--- config.mk ---
export PLATFORM = asap7
export DESIGN_NAME = cic_integ_chain
export DESIGN_NICKNAME = d
export VERILOG_FILES = /design/src/rtl/cic_pkg.sv /design/src/rtl/cic_integrator.sv /design/src/rtl/cic_integ_chain.sv
export SDC_FILE = /design/constraint.sdc
export NUM_CORES = 1
export LEC_CHECK = 0
export BUFFER_PORTS_ARGS = -buffer_cell BUFx2_ASAP7_75t_R
export CORE_ASPECT_RATIO = 0.6
export CORE_MARGIN = 0.75
export CORE_UTILIZATION = 37
export CORNER = WC
export DETAILED_ROUTE_END_ITERATION = 10
export SKIP_CTS_REPAIR_TIMING = 1
export SLEW_MARGIN = 20
export SYNTH_ARGS = -nofsm -noshare
export SYNTH_HDL_FRONTEND = slang
export SYNTH_SLANG_ARGS = --single-unit
--- constraint.sdc ---
# times in ps, capacitances in fF
create_clock -name clk -period 1520 [get_ports clk]
set_clock_uncertainty 5 [all_clocks]
set_input_delay 152 -clock clk [delete_from_list [all_inputs] [get_ports clk]]
set_output_delay 152 -clock clk [all_outputs]
set_load 1 [all_outputs]
--- src/rtl/cic_pkg.sv ---
// -----------------------------------------------------------------------------
// cic_pkg
// Shared constants and helpers for the CIC integrator chain.
//   CIC_WIN_DEF / CIC_N_DEF / CIC_R_DEF / CIC_WOUT_DEF : default input width,
//     stage count, interpolation ratio and output width.
//   cic_log2(v)            : exact log2 of a power-of-two ratio.
//   cic_wacc(win, n, r)    : accumulator width needed for n stages at ratio r.
// -----------------------------------------------------------------------------
package cic_pkg;

  localparam int CIC_WIN_DEF  = 16;
  localparam int CIC_N_DEF    = 3;
  localparam int CIC_R_DEF    = 8;
  localparam int CIC_WOUT_DEF = 16;

  // Largest i with 2^i <= v; for a power of two this is exactly log2(v).
  function automatic int cic_log2(input int v);
    int r;
    r = 0;
    for (int i = 1; i < 31; i++) begin
      if ((32'sd1 <<< i) <= v) r = i;
    end
    return r;
  endfunction

  // Each integrator stage can grow the word by log2(R) bits.
  function automatic int cic_wacc(input int win, input int n, input int r);
    return win + n * cic_log2(r);
  endfunction

endpackage

--- src/rtl/cic_integrator.sv ---
// -----------------------------------------------------------------------------
// cic_integrator
// One enabled integrator stage: acc <= acc + sext(din) when en is high, hold
// otherwise. The accumulator wraps modulo 2^WACC; no saturation is applied
// because the chain relies on modular arithmetic being exact end-to-end.
//   clk     : clock, rising edge
//   rst     : synchronous active-high reset, clears the accumulator
//   en      : update enable (one high-rate sample)
//   din     : WIN-bit signed stage input, sign-extended to WACC bits
//   acc_out : WACC-bit registered accumulator value
// -----------------------------------------------------------------------------
module cic_integrator
  import cic_pkg::*;
#(
  parameter int WIN  = CIC_WIN_DEF,
  parameter int WACC = cic_wacc(CIC_WIN_DEF, CIC_N_DEF, CIC_R_DEF)
) (
  input  logic            clk,
  input  logic            rst,
  input  logic            en,
  input  logic [WIN-1:0]  din,
  output logic [WACC-1:0] acc_out
);

  logic [WACC-1:0] acc_q;
  logic [WACC-1:0] acc_d;
  logic [WACC-1:0] din_ext;

  always_comb begin
    // Sized cast of a signed operand sign-extends.
    din_ext = WACC'($signed(din));
    acc_d   = acc_q;
    if (en) begin
      acc_d = acc_q + din_ext;
    end
  end

  always_ff @(posedge clk) begin
    if (rst) begin
      acc_q <= '0;
    end else begin
      acc_q <= acc_d;
    end
  end

  assign acc_out = acc_q;

endmodule

--- src/rtl/cic_integ_chain.sv ---
// -----------------------------------------------------------------------------
// cic_integ_chain
// N cascaded integrators of a CIC interpolator followed by a rounding,
// saturating output stage.
//   clk      : clock, rising edge
//   rst      : synchronous active-high reset; beats val_in and clr_sat
//   val_in   : one zero-stuffed high-rate sample per asserted cycle
//   data_in  : WIN-bit signed sample
//   clr_sat  : clears the sticky saturation flag (a same-cycle clip wins)
//   val_out  : output sample valid, two cycles after val_in
//   data_out : WOUT-bit signed output, round-half-up then clipped; 0 when idle
//   sat      : sticky flag, set whenever an output sample was clipped
//
// Handshake: valid-only streaming. A sample is transferred on every rising
// edge where val_in is high; there is no ready, the block never stalls and
// accepts a sample every cycle. val_out marks a result for exactly one cycle
// and downstream must take it on that cycle.
// -----------------------------------------------------------------------------
module cic_integ_chain
  import cic_pkg::*;
#(
  parameter int WIN  = CIC_WIN_DEF,
  parameter int N    = CIC_N_DEF,
  parameter int R    = CIC_R_DEF,
  parameter int WOUT = CIC_WOUT_DEF
) (
  input  logic                   clk,
  input  logic                   rst,
  input  logic                   val_in,
  input  logic signed [WIN-1:0]  data_in,
  input  logic                   clr_sat,
  output logic                   val_out,
  output logic signed [WOUT-1:0] data_out,
  output logic                   sat
);

  localparam int WACC = cic_wacc(WIN, N, R);
  localparam int SH   = WACC - WOUT;

  // ---------------------------------------------------------------------------
  // Integrator chain. Every stage updates on the same edge and consumes the
  // previous stage's pre-edge value, so there is no ripple through the chain.
  // ---------------------------------------------------------------------------
  logic [WACC-1:0] acc [N];

  genvar k;
  generate
    for (k = 0; k < N; k++) begin : g_stage
      if (k == 0) begin : g_first
        cic_integrator #(
          .WIN  (WIN),
          .WACC (WACC)
        ) u_integ (
          .clk     (clk),
          .rst     (rst),
          .en      (val_in),
          .din     (data_in),
          .acc_out (acc[0])
        );
      end else begin : g_next
        cic_integrator #(
          .WIN  (WACC),
          .WACC (WACC)
        ) u_integ (
          .clk     (clk),
          .rst     (rst),
          .en      (val_in),
          .din     (acc[k-1]),
          .acc_out (acc[k])
        );
      end
    end
  endgenerate

  // ---------------------------------------------------------------------------
  // Output scaling: round half up, arithmetic shift by SH, clip to WOUT bits.
  // ---------------------------------------------------------------------------
  logic signed [WOUT-1:0] res;
  logic                   res_clip;

  generate
    if (SH == 0) begin : g_pass
      // Full-width output: the accumulator is passed through and cannot clip.
      always_comb begin
        res      = acc[N-1];
        res_clip = 1'b0;
      end
    end else begin : g_round
      localparam logic signed [WACC:0] HALF = (WACC + 1)'(1) << (SH - 1);
      localparam logic signed [WACC:0] MAXV = {{(SH + 2){1'b0}}, {(WOUT - 1){1'b1}}};
      localparam logic signed [WACC:0] MINV = ~MAXV;

      logic signed [WACC:0] acc_ext;
      logic signed [WACC:0] rnd_sum;
      logic signed [WACC:0] scaled;

      always_comb begin
        // One guard bit so adding the rounding constant cannot wrap.
        acc_ext  = {acc[N-1][WACC-1], acc[N-1]};
        rnd_sum  = acc_ext + HALF;
        scaled   = rnd_sum >>> SH;
        res      = scaled[WOUT-1:0];
        res_clip = 1'b0;
        if (scaled > MAXV) begin
          res      = MAXV[WOUT-1:0];
          res_clip = 1'b1;
        end else if (scaled < MINV) begin
          res      = MINV[WOUT-1:0];
          res_clip = 1'b1;
        end
      end
    end
  endgenerate

  // ---------------------------------------------------------------------------
  // Valid pipeline and output registers. v1 marks the cycle in which the last
  // accumulator holds the freshly integrated sample.
  // ---------------------------------------------------------------------------
  logic                   v1_q,       v1_d;
  logic                   val_out_q,  val_out_d;
  logic signed [WOUT-1:0] data_out_q, data_out_d;
  logic                   sat_q,      sat_d;

  always_comb begin
    v1_d       = val_in;
    val_out_d  = v1_q;
    data_out_d = '0;
    if (v1_q) begin
      data_out_d = res;
    end
    // A new clip sets the flag even when a clear arrives on the same edge.
    sat_d = (v1_q & res_clip) | (sat_q & ~clr_sat);
  end

  always_ff @(posedge clk) begin
    if (rst) begin
      v1_q       <= 1'b0;
      val_out_q  <= 1'b0;
      data_out_q <= '0;
      sat_q      <= 1'b0;
    end else begin
      v1_q       <= v1_d;
      val_out_q  <= val_out_d;
      data_out_q <= data_out_d;
      sat_q      <= sat_d;
    end
  end

  assign val_out  = val_out_q;
  assign data_out = data_out_q;
  assign sat      = sat_q;

endmodule

==> results.txt, run 1 <==
After synthesis, the largest family of logic cells by area is compound AO/OA/AOI/OAI gates. The routed length on M2 came out at 1454 µm. Summing the sequential cell areas from Yosys gives about a fifth of the chip area. The detailed-route wire length per cell is 2.283 µm.

The filler cell count came out at 1866. The number of vias after detailed routing is approximately 10k. The share of total power dissipated in the clock network is about a quarter. Counting flops with an async set or reset pin after synthesis yields a share of 0%.

The first TritonRoute pass finished after 4 iterations. The critical path goes through OR5x1 -> OR4x1 -> OR4x1 -> OR3x1 -> OR2x2 -> OR3x1 -> NOR2x2 -> OA21x2. The longest individual stage delay on the worst path is approximately 130 ps. The worst-case IR drop observed on VDD is 714.1 µV. After routing, the total negative slack on setup checks comes to 0 ps.

The total grt overflow is 0. The share of the synthesized area in compound gates (AO/OA/AOI/OAI) is ~27%. In the synthesized netlist, the cells that appear most often are BUFx2_ASAP7_75t_R (97), DFFHQNx1_ASAP7_75t_R (94), OA21x2_ASAP7_75t_R (90). From synthesis to final layout, the design area changed by 2.544%. The flow ran to the end, and the final reports show no timing, DRC or antenna violations.

The maximum operating frequency is roughly 1.4 GHz. Tracing the worst setup path back leads to its startpoint at g_stage[2].g_next.u_integ.acc_out[10]$_SDFFE_PP0P_. The clock sink count is 94. The number of diodes added for antenna fixing is 0.

The detail route stage leaves a number of antenna-violating nets equal to 0. The cell count after synthesis is about 1.2k. The clock period could shrink to 707.2 ps.

After detailed routing, the total wire length is 2909 µm. After detailed routing, the M3 layer carries 1200 µm of wire. The type of element capturing the critical path is a flip-flop. The number of buffer cells added on primary ports is 37. At the later pin of the worst-skew pair, clock insertion delay measures 84 ps. The netlist uses 39 different library cells. The cell area after synthesis is 142.7 µm². The placer congestion estimate came out at 0.5806. The depth of the most critical reg-to-reg path came out at 8. The capturing instance or port of the critical path is data_out[0]$_SDFF_PP0_. The capture instance of the worst register-to-register path is data_out[0]$_SDFF_PP0_. The count of synthesis-stage warnings from yosys came out at 1. The aggregate global-route resource usage is between 7 and 8%. The DRC violations left is 0. The cell type contributing the most total cell area after synthesis is DFFHQNx1_ASAP7_75t_R. The TritonCTS clock tree is done. On the critical path, the stage with the largest delay is an instance of DFFHQNx1_ASAP7_75t_R. After detailed routing, no signal wire sits above M5. The share of total power dissipated in combinational logic is 37.5%.

The analysis attributes to cell leakage a power of 1872 nW. After synthesis the netlist holds a flip-flop and latch count of 94. After routing the design area is 146.3 µm².

After Yosys synthesis, full adders, half adders and majority gates account for 3.648% of the synthesized area. The count of boundary I/O pins came out at 38. The critical path is of the reg2reg type. The initial standard-cell utilization of the core is 37.26%. The largest fanout on the critical path is 15. In this run switching power makes up between 30% and 40% of total power. The H-tree was split into 3 levels. The design draws 0.0002166 W.

The switching power is 0.00007533 W. The number of slew-limit violations in the final report is 0. The predominant post-synthesis flop cell is DFFHQNx1_ASAP7_75t_R. The min-delay analysis places its worst path in the category reg2reg. The worst path arrival time is 764 ps. At the end of the flow, the number of nets in the layout was approximately 1.2k. The area of the core came out at between 300 and 400 µm². The post-placement cell count came out at 1256.

The actual slew at the worst max-slew pin came out at 243.4 ps. The floorplan step set the die width to between 20 and 30 µm. The final hold violation count came out at 0. The first global-routing pass estimated 4553 µm of wire.

The launch instance of the worst register-to-register path is g_stage[2].g_next.u_integ.acc_out[10]$_SDFFE_PP0P_. Setup repair after global routing left no endpoint under its margin. For the worst setup path, the data required time is 1577 ps.

The mean cell area of the mapped netlist came out at 0.1214 µm². The worst reg-to-reg setup slack came out at 813 ps. The maximum number of pins on one net before global-route repair is 59. The ratio of final minimum period to clock period is 46.53%. The post-synth net total came out at between 1k and 1.5k. The floorplan has 56 rows. The xor/xnor cell area share of the yosys netlist is 15.29%. The clock-pin slew on the worst setup and hold paths is 31 ps. The area after detailed placement came out at 142.4 µm².

The area share of the leading cell type in the synthesized netlist is 19.21%. The die covers 448.7 µm². The area share of and/or/nand/nor cells after synthesis is ~27%. The count of routing violations after the opening detailed-route iteration is 259. The via count of the first global-routing pass is 8786. The finished layout holds 1274 standard cells, fillers aside. The worst-case headroom to the max-slew limit came out at approximately a quarter. Hold timing on the final database bottoms out at a slack of 107.6 ps. The sum of net half-perimeters after detailed placement is 2218 µm. Counting along the longest clock path gives a buffer depth of 2. The total CTS buffers came out at 9. The most common cell in the synthesized netlist is BUFx2_ASAP7_75t_R. Of the cells placed in the final design, the portion with a size suffix greater than 1 is 45.45%. The chip height is 16.71 µm. The kind of start point of the critical path is a flip-flop. The wire length on M4 is between 200 and 250 µm. The per-cell via count in the routed design came out at ~8. In the post-synthesis netlist, the biggest area contributors are DFFHQNx1_ASAP7_75t_R (19%), XNOR2x2_ASAP7_75t_R (8.3%), XOR2x2_ASAP7_75t_R (7.0%), OA21x2_ASAP7_75t_R (6.4%), BUFx2_ASAP7_75t_R (5.0%). The tool flagged a number of max-cap violations equal to 0. The number of endpoints failing setup at the final stage is 0. The internal power is approximately 0.00014 W. The cell chosen for the clock root is BUFx8_ASAP7_75t_R.

The share of total power in sequential cells is 37.6%. The ratio of total power to cell area is 1480 nW/µm².
-- per-stage QoR --
step / worst slack [ps] / util [%]
after global placement: 739.2 / 37.19
final: 812.8 / 38.21
after floorplan: 859.6 / -
after CTS: 813.3 / 38.12
after detailed placement: 735.7 / 37.19
after global routing: 790.3 / 38.21
-- flip-flops by register name (all words and copies together), names as in the netlist --
register and flops:
sat 1, val_out 1, g_stage.g_next.u_integ.acc_out 50, v1_q 1, g_stage.g_first.u_integ.acc_out 25, data_out 16
-- layout by cell type (no fill, tap or decap), drive strengths merged, types with 9 or more instances in the layout --
cell type,synthesis,layout
DFFHQN,94,94
OA21,90,90
AND2,79,79
INV,74,76
XNOR2,74,74
AND3,67,67
XOR2,62,62
BUF,101,55
OR2,54,54
NAND2,53,53
AOI21,51,51
AO21,45,45
OR3,41,41
MAJ,35,35
AND4,32,32
OAI21,30,30
NOR2,29,29
OA211,28,28
AOI211,22,22
OR4,18,18
OR5,13,13
OA22,12,12
AO221,11,11
NOR3,9,9
NAND3,9,9
-- worst max-delay path, delay by kind of cell (launching register included) --
family,cells,cell delay [ps]
AO/OA/AOI/OAI,1,50
flip-flops,1,135
AND/OR/NAND/NOR,7,490
-- layout make-up --
type	instances	area [µm²]	share of cell area [%]
multi-input cells	906	104.6	71.48
clock inverters	4	0.8894	0.6079
well taps	141	4.112	2.810
repair buffers	43	3.397	2.322
flip-flops and latches	94	27.41	18.73
clock buffers	12	2.654	1.814
inverters	74	3.266	2.232
-- power by group through the flow --
stage,Clock (W),Combinational [W],Sequential [W]
floorplan,0,0.0000871,0.0000710
global placement,0,0.0000802,0.0000836
detailed placement,0,0.0000805,0.0000837
CTS,0.0000548,0.0000807,0.0000815
global route,0.0000566,0.0000847,0.0000824
finish,0.0000539,0.0000812,0.0000814
-- worst min-delay path by stage --
stage	startpoint	to	slack [ps]	cells after the start
4_1_cts	g_stage[2].g_next.u_integ.acc_out[0]$_SDFFE_PP0P_	g_stage[2].g_next.u_integ.acc_out[0]$_SDFFE_PP0P_	109	2
6_report	g_stage[2].g_next.u_integ.acc_out[0]$_SDFFE_PP0P_	g_stage[2].g_next.u_integ.acc_out[0]$_SDFFE_PP0P_	108	2
3_3_place_gp	g_stage[2].g_next.u_integ.acc_out[0]$_SDFFE_PP0P_	g_stage[2].g_next.u_integ.acc_out[0]$_SDFFE_PP0P_	106	2
3_5_place_dp	g_stage[2].g_next.u_integ.acc_out[0]$_SDFFE_PP0P_	g_stage[2].g_next.u_integ.acc_out[0]$_SDFFE_PP0P_	107	2
5_1_grt	clr_sat	sat$_SDFF_PP0_	113	4
2_1_floorplan	g_stage[2].g_next.u_integ.acc_out[0]$_SDFFE_PP0P_	g_stage[2].g_next.u_integ.acc_out[0]$_SDFFE_PP0P_	101	2
-- cells by family (layout without fill, tap and decap cells) --
| kind of cell | after synthesis | after routing |
|---|---|---|
| AOI/OAI and AO/OA | 321 | 321 |
| buffers and inverters | 175 | 133 |
| xor gates and xnor gates | 136 | 136 |
| DFF | 94 | 94 |
| and+or+nand+nor | 411 | 411 |
| adders and majority gates | 38 | 38 |
-- metal layers --
layer / up-vias / global-route usage (%)
M1: 4025 / -
M2: 5684 / 22.00
M3: 463 / 13.03
M4: 43 / 1.996
M5: 0 / 1.136
M6: 0 / 0
M7: - / 0
Power figures use the tool's default switching activity.
==> run 2, diff against run 1 <==
Settings changed: ABC_AREA set to 1.
Clock period 1520 ps to 630 ps, I/O delays scaled along.
==> run 2 against run 1 <==
Area after synthesis rose by 7.7%. Synthesized cell count rose by 18%. Non-clock buffer count rose by 3. Utilization rose by 0.080 points. Routed wire length rose by 7.9%. Final area rose by 7.8%. Critical path type unchanged. Critical endpoint is now g_stage[1].g_next.u_integ.acc_out[14]$_SDFFE_PP0P_. Highest routed layer is now M6.
==> results.txt, run 2 <==
The post-synthesis cell type count came out at 31. The total grt overflow came out at 0. The number of diodes added for antenna fixing came out at 0.

Net switching is a little over two fifths of the power. The actual slew at the worst max-slew pin is 201.7 ps. The number of H-tree levels came out at 3. The launch instance of the worst register-to-register path is g_stage[0].g_first.u_integ.acc_out[1]$_SDFFE_PP0P_.

Ranked by instance count, the synthesized netlist is headed by AOI21x1_ASAP7_75t_R (205), INVx1_ASAP7_75t_R (205), NOR2x1_ASAP7_75t_R (170). The chip height is 17.29 µm. In this run the tool buffered the top-level ports with 37 buffer cells. The final hold violation count came to 0. The floorplan step defined a die boundary enclosing 480.8 µm².

In the final timing run, aggregate negative setup slack is 0 ps. Clock tree synthesis found a total of between 90 and 100 sinks. The placer congestion estimate is 0.6182. The floorplan die width is 27.81 µm. For the worst-skew pair, the clock arrives at the later sink with an insertion delay of 83 ps. Cell internal power was estimated by the tool at 0.0003393 W.

Per report_power, the clock group accounts for 17.2% of the total. Using the TritonRoute via totals, the vias-per-cell ratio works out to 7.050. STA classifies the critical path startpoint as a flip-flop.

The type of element capturing the critical path is a flip-flop. Data arrives at the worst endpoint at 587 ps. The clock-pin slew on the worst setup and hold paths came out at 29 ps. For this run, the number of Yosys warnings is 1. The number of flip-flops in the largest register is 50. In this run, placement finished with an instance count of 1495. The leakage power is 1743 nW. The top cell types in the final layout, fill and taps aside, are AOI21x1_ASAP7_75t_R (205), INVx1_ASAP7_75t_R (204), NOR2x1_ASAP7_75t_R (170). Compared with the post-synthesis result, the final layout area differs by 2.590%. The final net count came out at 1387. The worst hold path begins at clr_sat. The share of total power in sequential cells is 32.5%. The min-delay analysis places its worst path in the category in2reg.

The detailed-route wire length per cell is 2.072 µm. The number of vias after detailed routing is between 10k and 15k. The largest voltage drop on the vdd net is between 1000 and 1500 µV. The count of boundary I/O pins is 38.

Setup repair after global routing left no endpoint under its margin. The flow ran to the end, and the final reports show no timing, DRC or antenna violations. For hold timing, the worst endpoint is sat$_SDFF_PP0_. Ranked by total cell area, the synthesized netlist is headed by DFFHQNx1_ASAP7_75t_R (18%), AOI21x1_ASAP7_75t_R (16%), NOR2x1_ASAP7_75t_R (9.7%), OAI21x1_ASAP7_75t_R (9.1%), XOR2x2_ASAP7_75t_R (8.7%). The fraction of the yosys area taken by sequential cells is 17.83%.

For this run, the leading register cell type out of synthesis is DFFHQNx1_ASAP7_75t_R. TritonCTS built the clock tree. The fraction of registers with async set/reset came out at 0%. The number of endpoints failing setup at the final stage came out at 0.

The final critical path takes up 84.72% of the cycle. Counting every net in the synthesized netlist gives 1410. The sum of net half-perimeters after detailed placement is 2554 µm. The worst hold path passes through 3 cells. The combinational share of power came out at 50.3%. Entering global routing, the biggest net connects 48 pins. The largest total area in the synthesized netlist belongs to DFFHQNx1_ASAP7_75t_R.

The number of nets still failing antenna checks after routing came out at 0. The maximum operating frequency came out at between 1.5 and 2 GHz. In this run the tightest slew margin relative to its limit is 36.96%. The maximum count of clock buffers along a single path is 2. The mean cell area of the mapped netlist is 0.1108 µm². The commonest non-fill, non-tap cell in the layout is AOI21x1_ASAP7_75t_R. The number of detailed-routing iterations run before antenna repair is 4. The ratio of total power to cell area is 3750 nW/µm². The critical path is of the reg2reg type. In this run, the number of DRC markers left after iteration 0 of detailed routing was 105. The total area inside the core boundary comes to 411.8 µm². The non-filler instance count after layout is ~1.5k. In the synthesized netlist, the number of instances is 1387. The final layout contains routed wiring with a total length of 3139 µm.

The first global-routing pass estimated 4973 µm of wire. Buffers inserted during clock tree synthesis total 9. The switching power is between 0.0002 and 0.0003 W. In this run the clock root is driven by a BUFx8_ASAP7_75t_R. The initial standard-cell utilization of the core came out at 37.32%. The shortest period the worst path allows came out at 533.8 ps.

After synthesis the cells add up to 153.7 µm². The number of slew-limit violations in the final report is 0. Cells with a size suffix above 1 make up 20.96% of the layout. The DRC violations left is 0. The number of max-capacitance violations reported came out at 0.

After floorplanning, the core was divided into 58 placement rows. The area share of the leading cell type in the synthesized netlist came out at 17.83%. The data required time at the worst endpoint came out at just under 700 ps. The depth of the most critical reg-to-reg path came out at 8.

The number of register bits inferred by synthesis came out at 94. The largest fanout on the critical path came out at 5. The capture instance of the worst register-to-register path is g_stage[1].g_next.u_integ.acc_out[14]$_SDFFE_PP0P_.

In the global route stage, overall resource usage came out at 8.062%. The via count of the first global-routing pass is approximately 9.6k. The worst reg-to-reg setup slack is 96 ps.
[run 2: changes by cell type in the layout (fill, tap and decap cells not counted), sizes merged, moves of 35 or more]
cell,previous run,this run
AOI21,51,205
AO21,45,95
INV,76,208
OR2,54,7
OAI21,30,120
AND2,79,44
OA21,90,26
NOR2,29,171
NAND2,53,148
AND3,67,5
[run 2: stage by stage]
step	total power, W	setup slack (ps)	hold slack [ps]	util, %	instance area, µm²
after CTS	0.0005943	92.42	4.146	38.16	157.2
final	0.0005913	96.24	8.479	38.29	157.7
after detailed placement	0.0004937	99.36	88.23	37.61	154.9
after global routing	0.0006162	67.62	2.038	38.29	157.7
after global placement	0.0004914	108.0	89.67	37.61	154.9
after floorplan	0.0004686	146.4	66.71	-	153.7
[run 2: final cells by class]
cell class                      count  area, µm²
Inverter                          205      9.010
Multi-Input combinational cell   1008      111.0
Timing Repair Buffer               46      3.689
Sequential cell                    94      27.41
Tap cell                          146      4.257
Clock buffer                       13      1.954
Clock inverter                      3     0.3353
Fill cell                        2126      254.1
[run 2: logic make-up after synthesis]
family          Yosys count  share of synthesized area (%)
compound gates          452                          32.38
simple gates            410                          24.57
xor+xnor                141                          14.71
fa+ha+maj                 5                         0.5692
flops                    94                          17.83
buf+inv                 285                          9.932
[run 2: routing by layer]
metal | GRT usage (%) | routed length, µm | vias up
M1 | - | - | 4332
M2 | 23.34 | 1593 | 5887
M3 | 13.07 | 1263 | 417
M4 | 2.266 | 249 | 42
M5 | 0.9131 | 30 | 2
M6 | 0 | 2 | 0
M7 | 0 | 0 | -
[run 2: worst max path at each step]
| stage | end | cells after the start | slack, ps | startpoint |
|---|---|---|---|---|
| 2_1_floorplan | g_stage[1].g_next.u_integ.acc_out[14]$_SDFFE_PP0P_ | 8 | 146 | g_stage[0].g_first.u_integ.acc_out[1]$_SDFFE_PP0P_ |
| 3_3_place_gp | g_stage[0].g_first.u_integ.acc_out[22]$_SDFFE_PP0P_ | 10 | 108 | g_stage[0].g_first.u_integ.acc_out[1]$_SDFFE_PP0P_ |
| 3_5_place_dp | g_stage[0].g_first.u_integ.acc_out[22]$_SDFFE_PP0P_ | 10 | 99 | g_stage[0].g_first.u_integ.acc_out[1]$_SDFFE_PP0P_ |
| 4_1_cts | g_stage[1].g_next.u_integ.acc_out[14]$_SDFFE_PP0P_ | 8 | 92 | g_stage[0].g_first.u_integ.acc_out[1]$_SDFFE_PP0P_ |
| 5_1_grt | g_stage[1].g_next.u_integ.acc_out[14]$_SDFFE_PP0P_ | 8 | 68 | g_stage[0].g_first.u_integ.acc_out[1]$_SDFFE_PP0P_ |
| 6_report | g_stage[1].g_next.u_integ.acc_out[14]$_SDFFE_PP0P_ | 8 | 96 | g_stage[0].g_first.u_integ.acc_out[1]$_SDFFE_PP0P_ |
[run 2: power groups by stage]
stage,logic [W],registers [W],clock network (W)
after global routing,0.000312,0.000195,0.000109
after floorplan,0.000297,0.000171,0
after detailed placement,0.000296,0.000198,0
after global placement,0.000294,0.000197,0
after CTS,0.000297,0.000193,0.000105
final,0.000297,0.000192,0.000102
[run 2: worst max-delay path, cell delays in order, from the launching register on]
cell and delay [ps]:
DFFHQNx1_ASAP7_75t_R 100, INVx1_ASAP7_75t_R 61, FAx1_ASAP7_75t_R 104, AOI21x1_ASAP7_75t_R 40, OAI21x1_ASAP7_75t_R 32, OAI21x1_ASAP7_75t_R 37
AOI21x1_ASAP7_75t_R 44, XNOR2x2_ASAP7_75t_R 64, AOI21x1_ASAP7_75t_R 18
==> run 3, diff against run 2 <==
Clock period 630 ps to 505 ps, I/O delays scaled along.
==> run 3 against run 2 <==
Via count rose by 3.6%. Worst hold slack improved by 7.2 ps. Combinational power increased by 32%. Worst setup slack got worse by 82 ps. Fmax grew 8.8%. Register-to-register slack worse by 82 ps.
==> results.txt, run 3 (same netlist as run 2, synthesis figures left out) <==
The tightest min-delay check is of the in2reg type. The tightest hold path in the finished design has a slack of between 15 and 20 ps. Derived from the worst setup path, the maximum achievable clock frequency is 2.038 GHz.

The number of slew-limit violations in the final report came out at 0. Routability-driven placement finished with a final weighted congestion of 0.6050. Setup total negative slack on the finished layout was measured at 0 ps.

For the worst setup path, the data arrival time is 553 ps. The type of element capturing the critical path is a flip-flop. The final net count came out at 1451.

The number of H-tree levels came out at 3. The shortest period the worst path allows came out at 490.8 ps. After detailed routing, the number of vias per cell comes to about 7.

The maximum count of clock buffers along a single path is 2. The worst-case headroom to the max-slew limit came out at 50.04%. Across the run, the number of max-cap violations was 0. The number of vias after detailed routing came out at between 10k and 15k. The growth of design area from synthesis to finish came out at 6.650%.

The commonest non-fill, non-tap cell in the layout is AOI21x1_ASAP7_75t_R. The number of nets still failing antenna checks after routing came out at 0. Of all nets on the critical path, the largest fanout is 8.

The post-detailed-routing wire length came out at 3245 µm. The number of flip-flops in the largest register came out at 50. Summing internal, switching and leakage power gives 0.0007730 W. The chip height came out at 17.29 µm. In the layout the commonest cells are AOI21x1_ASAP7_75t_R (205), INVx1_ASAP7_75t_R (203), NOR2x1_ASAP7_75t_R (170). At the pin with the least slew margin, the transition time is 159.9 ps. The largest voltage drop on the vdd net is 1548 µV. Fill cells in the final layout number 2129.

The post-placement cell count is 1551. The via count of the first global-routing pass came to approximately 9.9k. TritonCTS built the clock tree. The critical path start-end classification is reg2reg. The repair_antennas step left the layout with diodes totalling 0. The data required time at the worst endpoint is 567 ps. For this design, the sink count on the clock tree is between 90 and 100. The number of endpoints failing setup at the final stage is 0.

The final hold violation count is 0. The root buffer cell chosen for the clock tree is BUFx8_ASAP7_75t_R. The count of boundary I/O pins came out at 38. Power spread over the standard cell area amounts to 4716 nW/µm². The floorplan die width is roughly 28 µm. The final cell area excluding filler cells is ~160 µm².

The die area is 480.8 µm². The clock reaches the later pin of the worst-skew pair after about 84 ps. The clock-pin slew on the worst setup and hold paths came out at 32 ps.

Global routing finished with a remaining overflow of 0. In this run the cell area measured after placement is 159.2 µm². The first global-routing pass estimated about 5000 µm of wire.

The leakage power came out at 1842 nW. The count of routing violations after the opening detailed-route iteration is approximately 100. The ratio of final minimum period to clock period is 97.18%.

The initial standard-cell utilization of the core came out at between 30% and 40%. Global routing consumed, over all layers together, ~8.4% of the routing resources. The maximum number of pins on one net before global-route repair is 40.

Dividing the detail-routed wire length by the instance count gives 2.055 µm. The floorplan step defined a core boundary enclosing approximately 410 µm². STA classifies the critical path startpoint as a flip-flop. The standard-cell row count came out at 58. The run finished with clean final reports. After detailed routing, the number of remaining DRC violations is 0.

The number of detailed-routing iterations run before antenna repair is 2. The number of buffer cells added on primary ports is 37. The share of post-route cells with drive strength above 1 is 24.98%. The total CTS buffers came out at 9. Once layout is complete, the cells apart from fillers number 1579. After legalization and detailed placement, the total HPWL measured 2699 µm.
-- run 3: changes by cell type in the layout (fill, tap and decap cells not counted), moves of 2 or more --
| cell | change |
|---|---|
| INVx6_ASAP7_75t_R | -2 |
| DFFHQNx1_ASAP7_75t_R | -6 |
| INVx3_ASAP7_75t_R | +2 |
| DFFHQNx2_ASAP7_75t_R | +6 |
| BUFx10_ASAP7_75t_R | +3 |
| BUFx2_ASAP7_75t_R | +56 |
| CKINVDCx5p33_ASAP7_75t_R | +2 |
-- run 3: where the power goes --
group	internal (W)	leakage, nW	total [W]	switching [W]
Sequential	0.000199	265	0.000232	0.0000322
Combinational	0.000174	1520	0.000393	0.000217
Clock	0.0000748	52.6	0.000149	0.0000737
-- run 3: critical path, stage by stage (launching register included) --
cell and delay [ps]:
DFFHQNx2_ASAP7_75t_R 129, XNOR2x2_ASAP7_75t_R 64, NOR2x1_ASAP7_75t_R 37, NAND2x1_ASAP7_75t_R 37, INVx1_ASAP7_75t_R 21, NAND2x1_ASAP7_75t_R 29
INVx1_ASAP7_75t_R 22, AOI21x1_ASAP7_75t_R 44, XNOR2x2_ASAP7_75t_R 67, AOI21x1_ASAP7_75t_R 17
-- run 3: per-stage QoR --
stage               worst slack [ps]  util (%)
finish                         14.23     39.80
global route                 -0.4793     39.80
global placement               11.02     38.56
floorplan                      21.40         -
CTS                            11.92     39.46
detailed placement             9.773     38.66
-- run 3: final cells by class --
cell class                 instances  area (µm²)  area share [%]
sequential                        94       27.50           16.77
timing repair buffer             110       8.792           5.363
inverter                         205       9.025           5.506
multi-input combinational       1008       111.0           67.73
clock inverter                     5       1.108          0.6760
clock buffer                      11       2.216           1.352
tap                              146       4.257           2.597
-- run 3: worst paths after layout --
kind | from | to | slack [ps] | cells past startpoint
setup / recovery | g_stage[1].g_next.u_integ.acc_out[14]$_SDFFE_PP0P_ | g_stage[1].g_next.u_integ.acc_out[15]$_SDFFE_PP0P_ | 14 | 9
hold / removal | clr_sat | sat$_SDFF_PP0_ | 16 | 4
setup reg to reg | g_stage[1].g_next.u_integ.acc_out[14]$_SDFFE_PP0P_ | g_stage[1].g_next.u_integ.acc_out[15]$_SDFFE_PP0P_ | 14 | 9
hold reg to reg | sat$_SDFF_PP0_ | sat$_SDFF_PP0_ | 91 | 2
-- run 3: metal layers --
layer  GRT usage (%)  wire [µm]
M7                 0          0
M6                 0          0
M5             1.091         38
M4             1.960        266
M3             13.38       1292
M2             24.64       1646
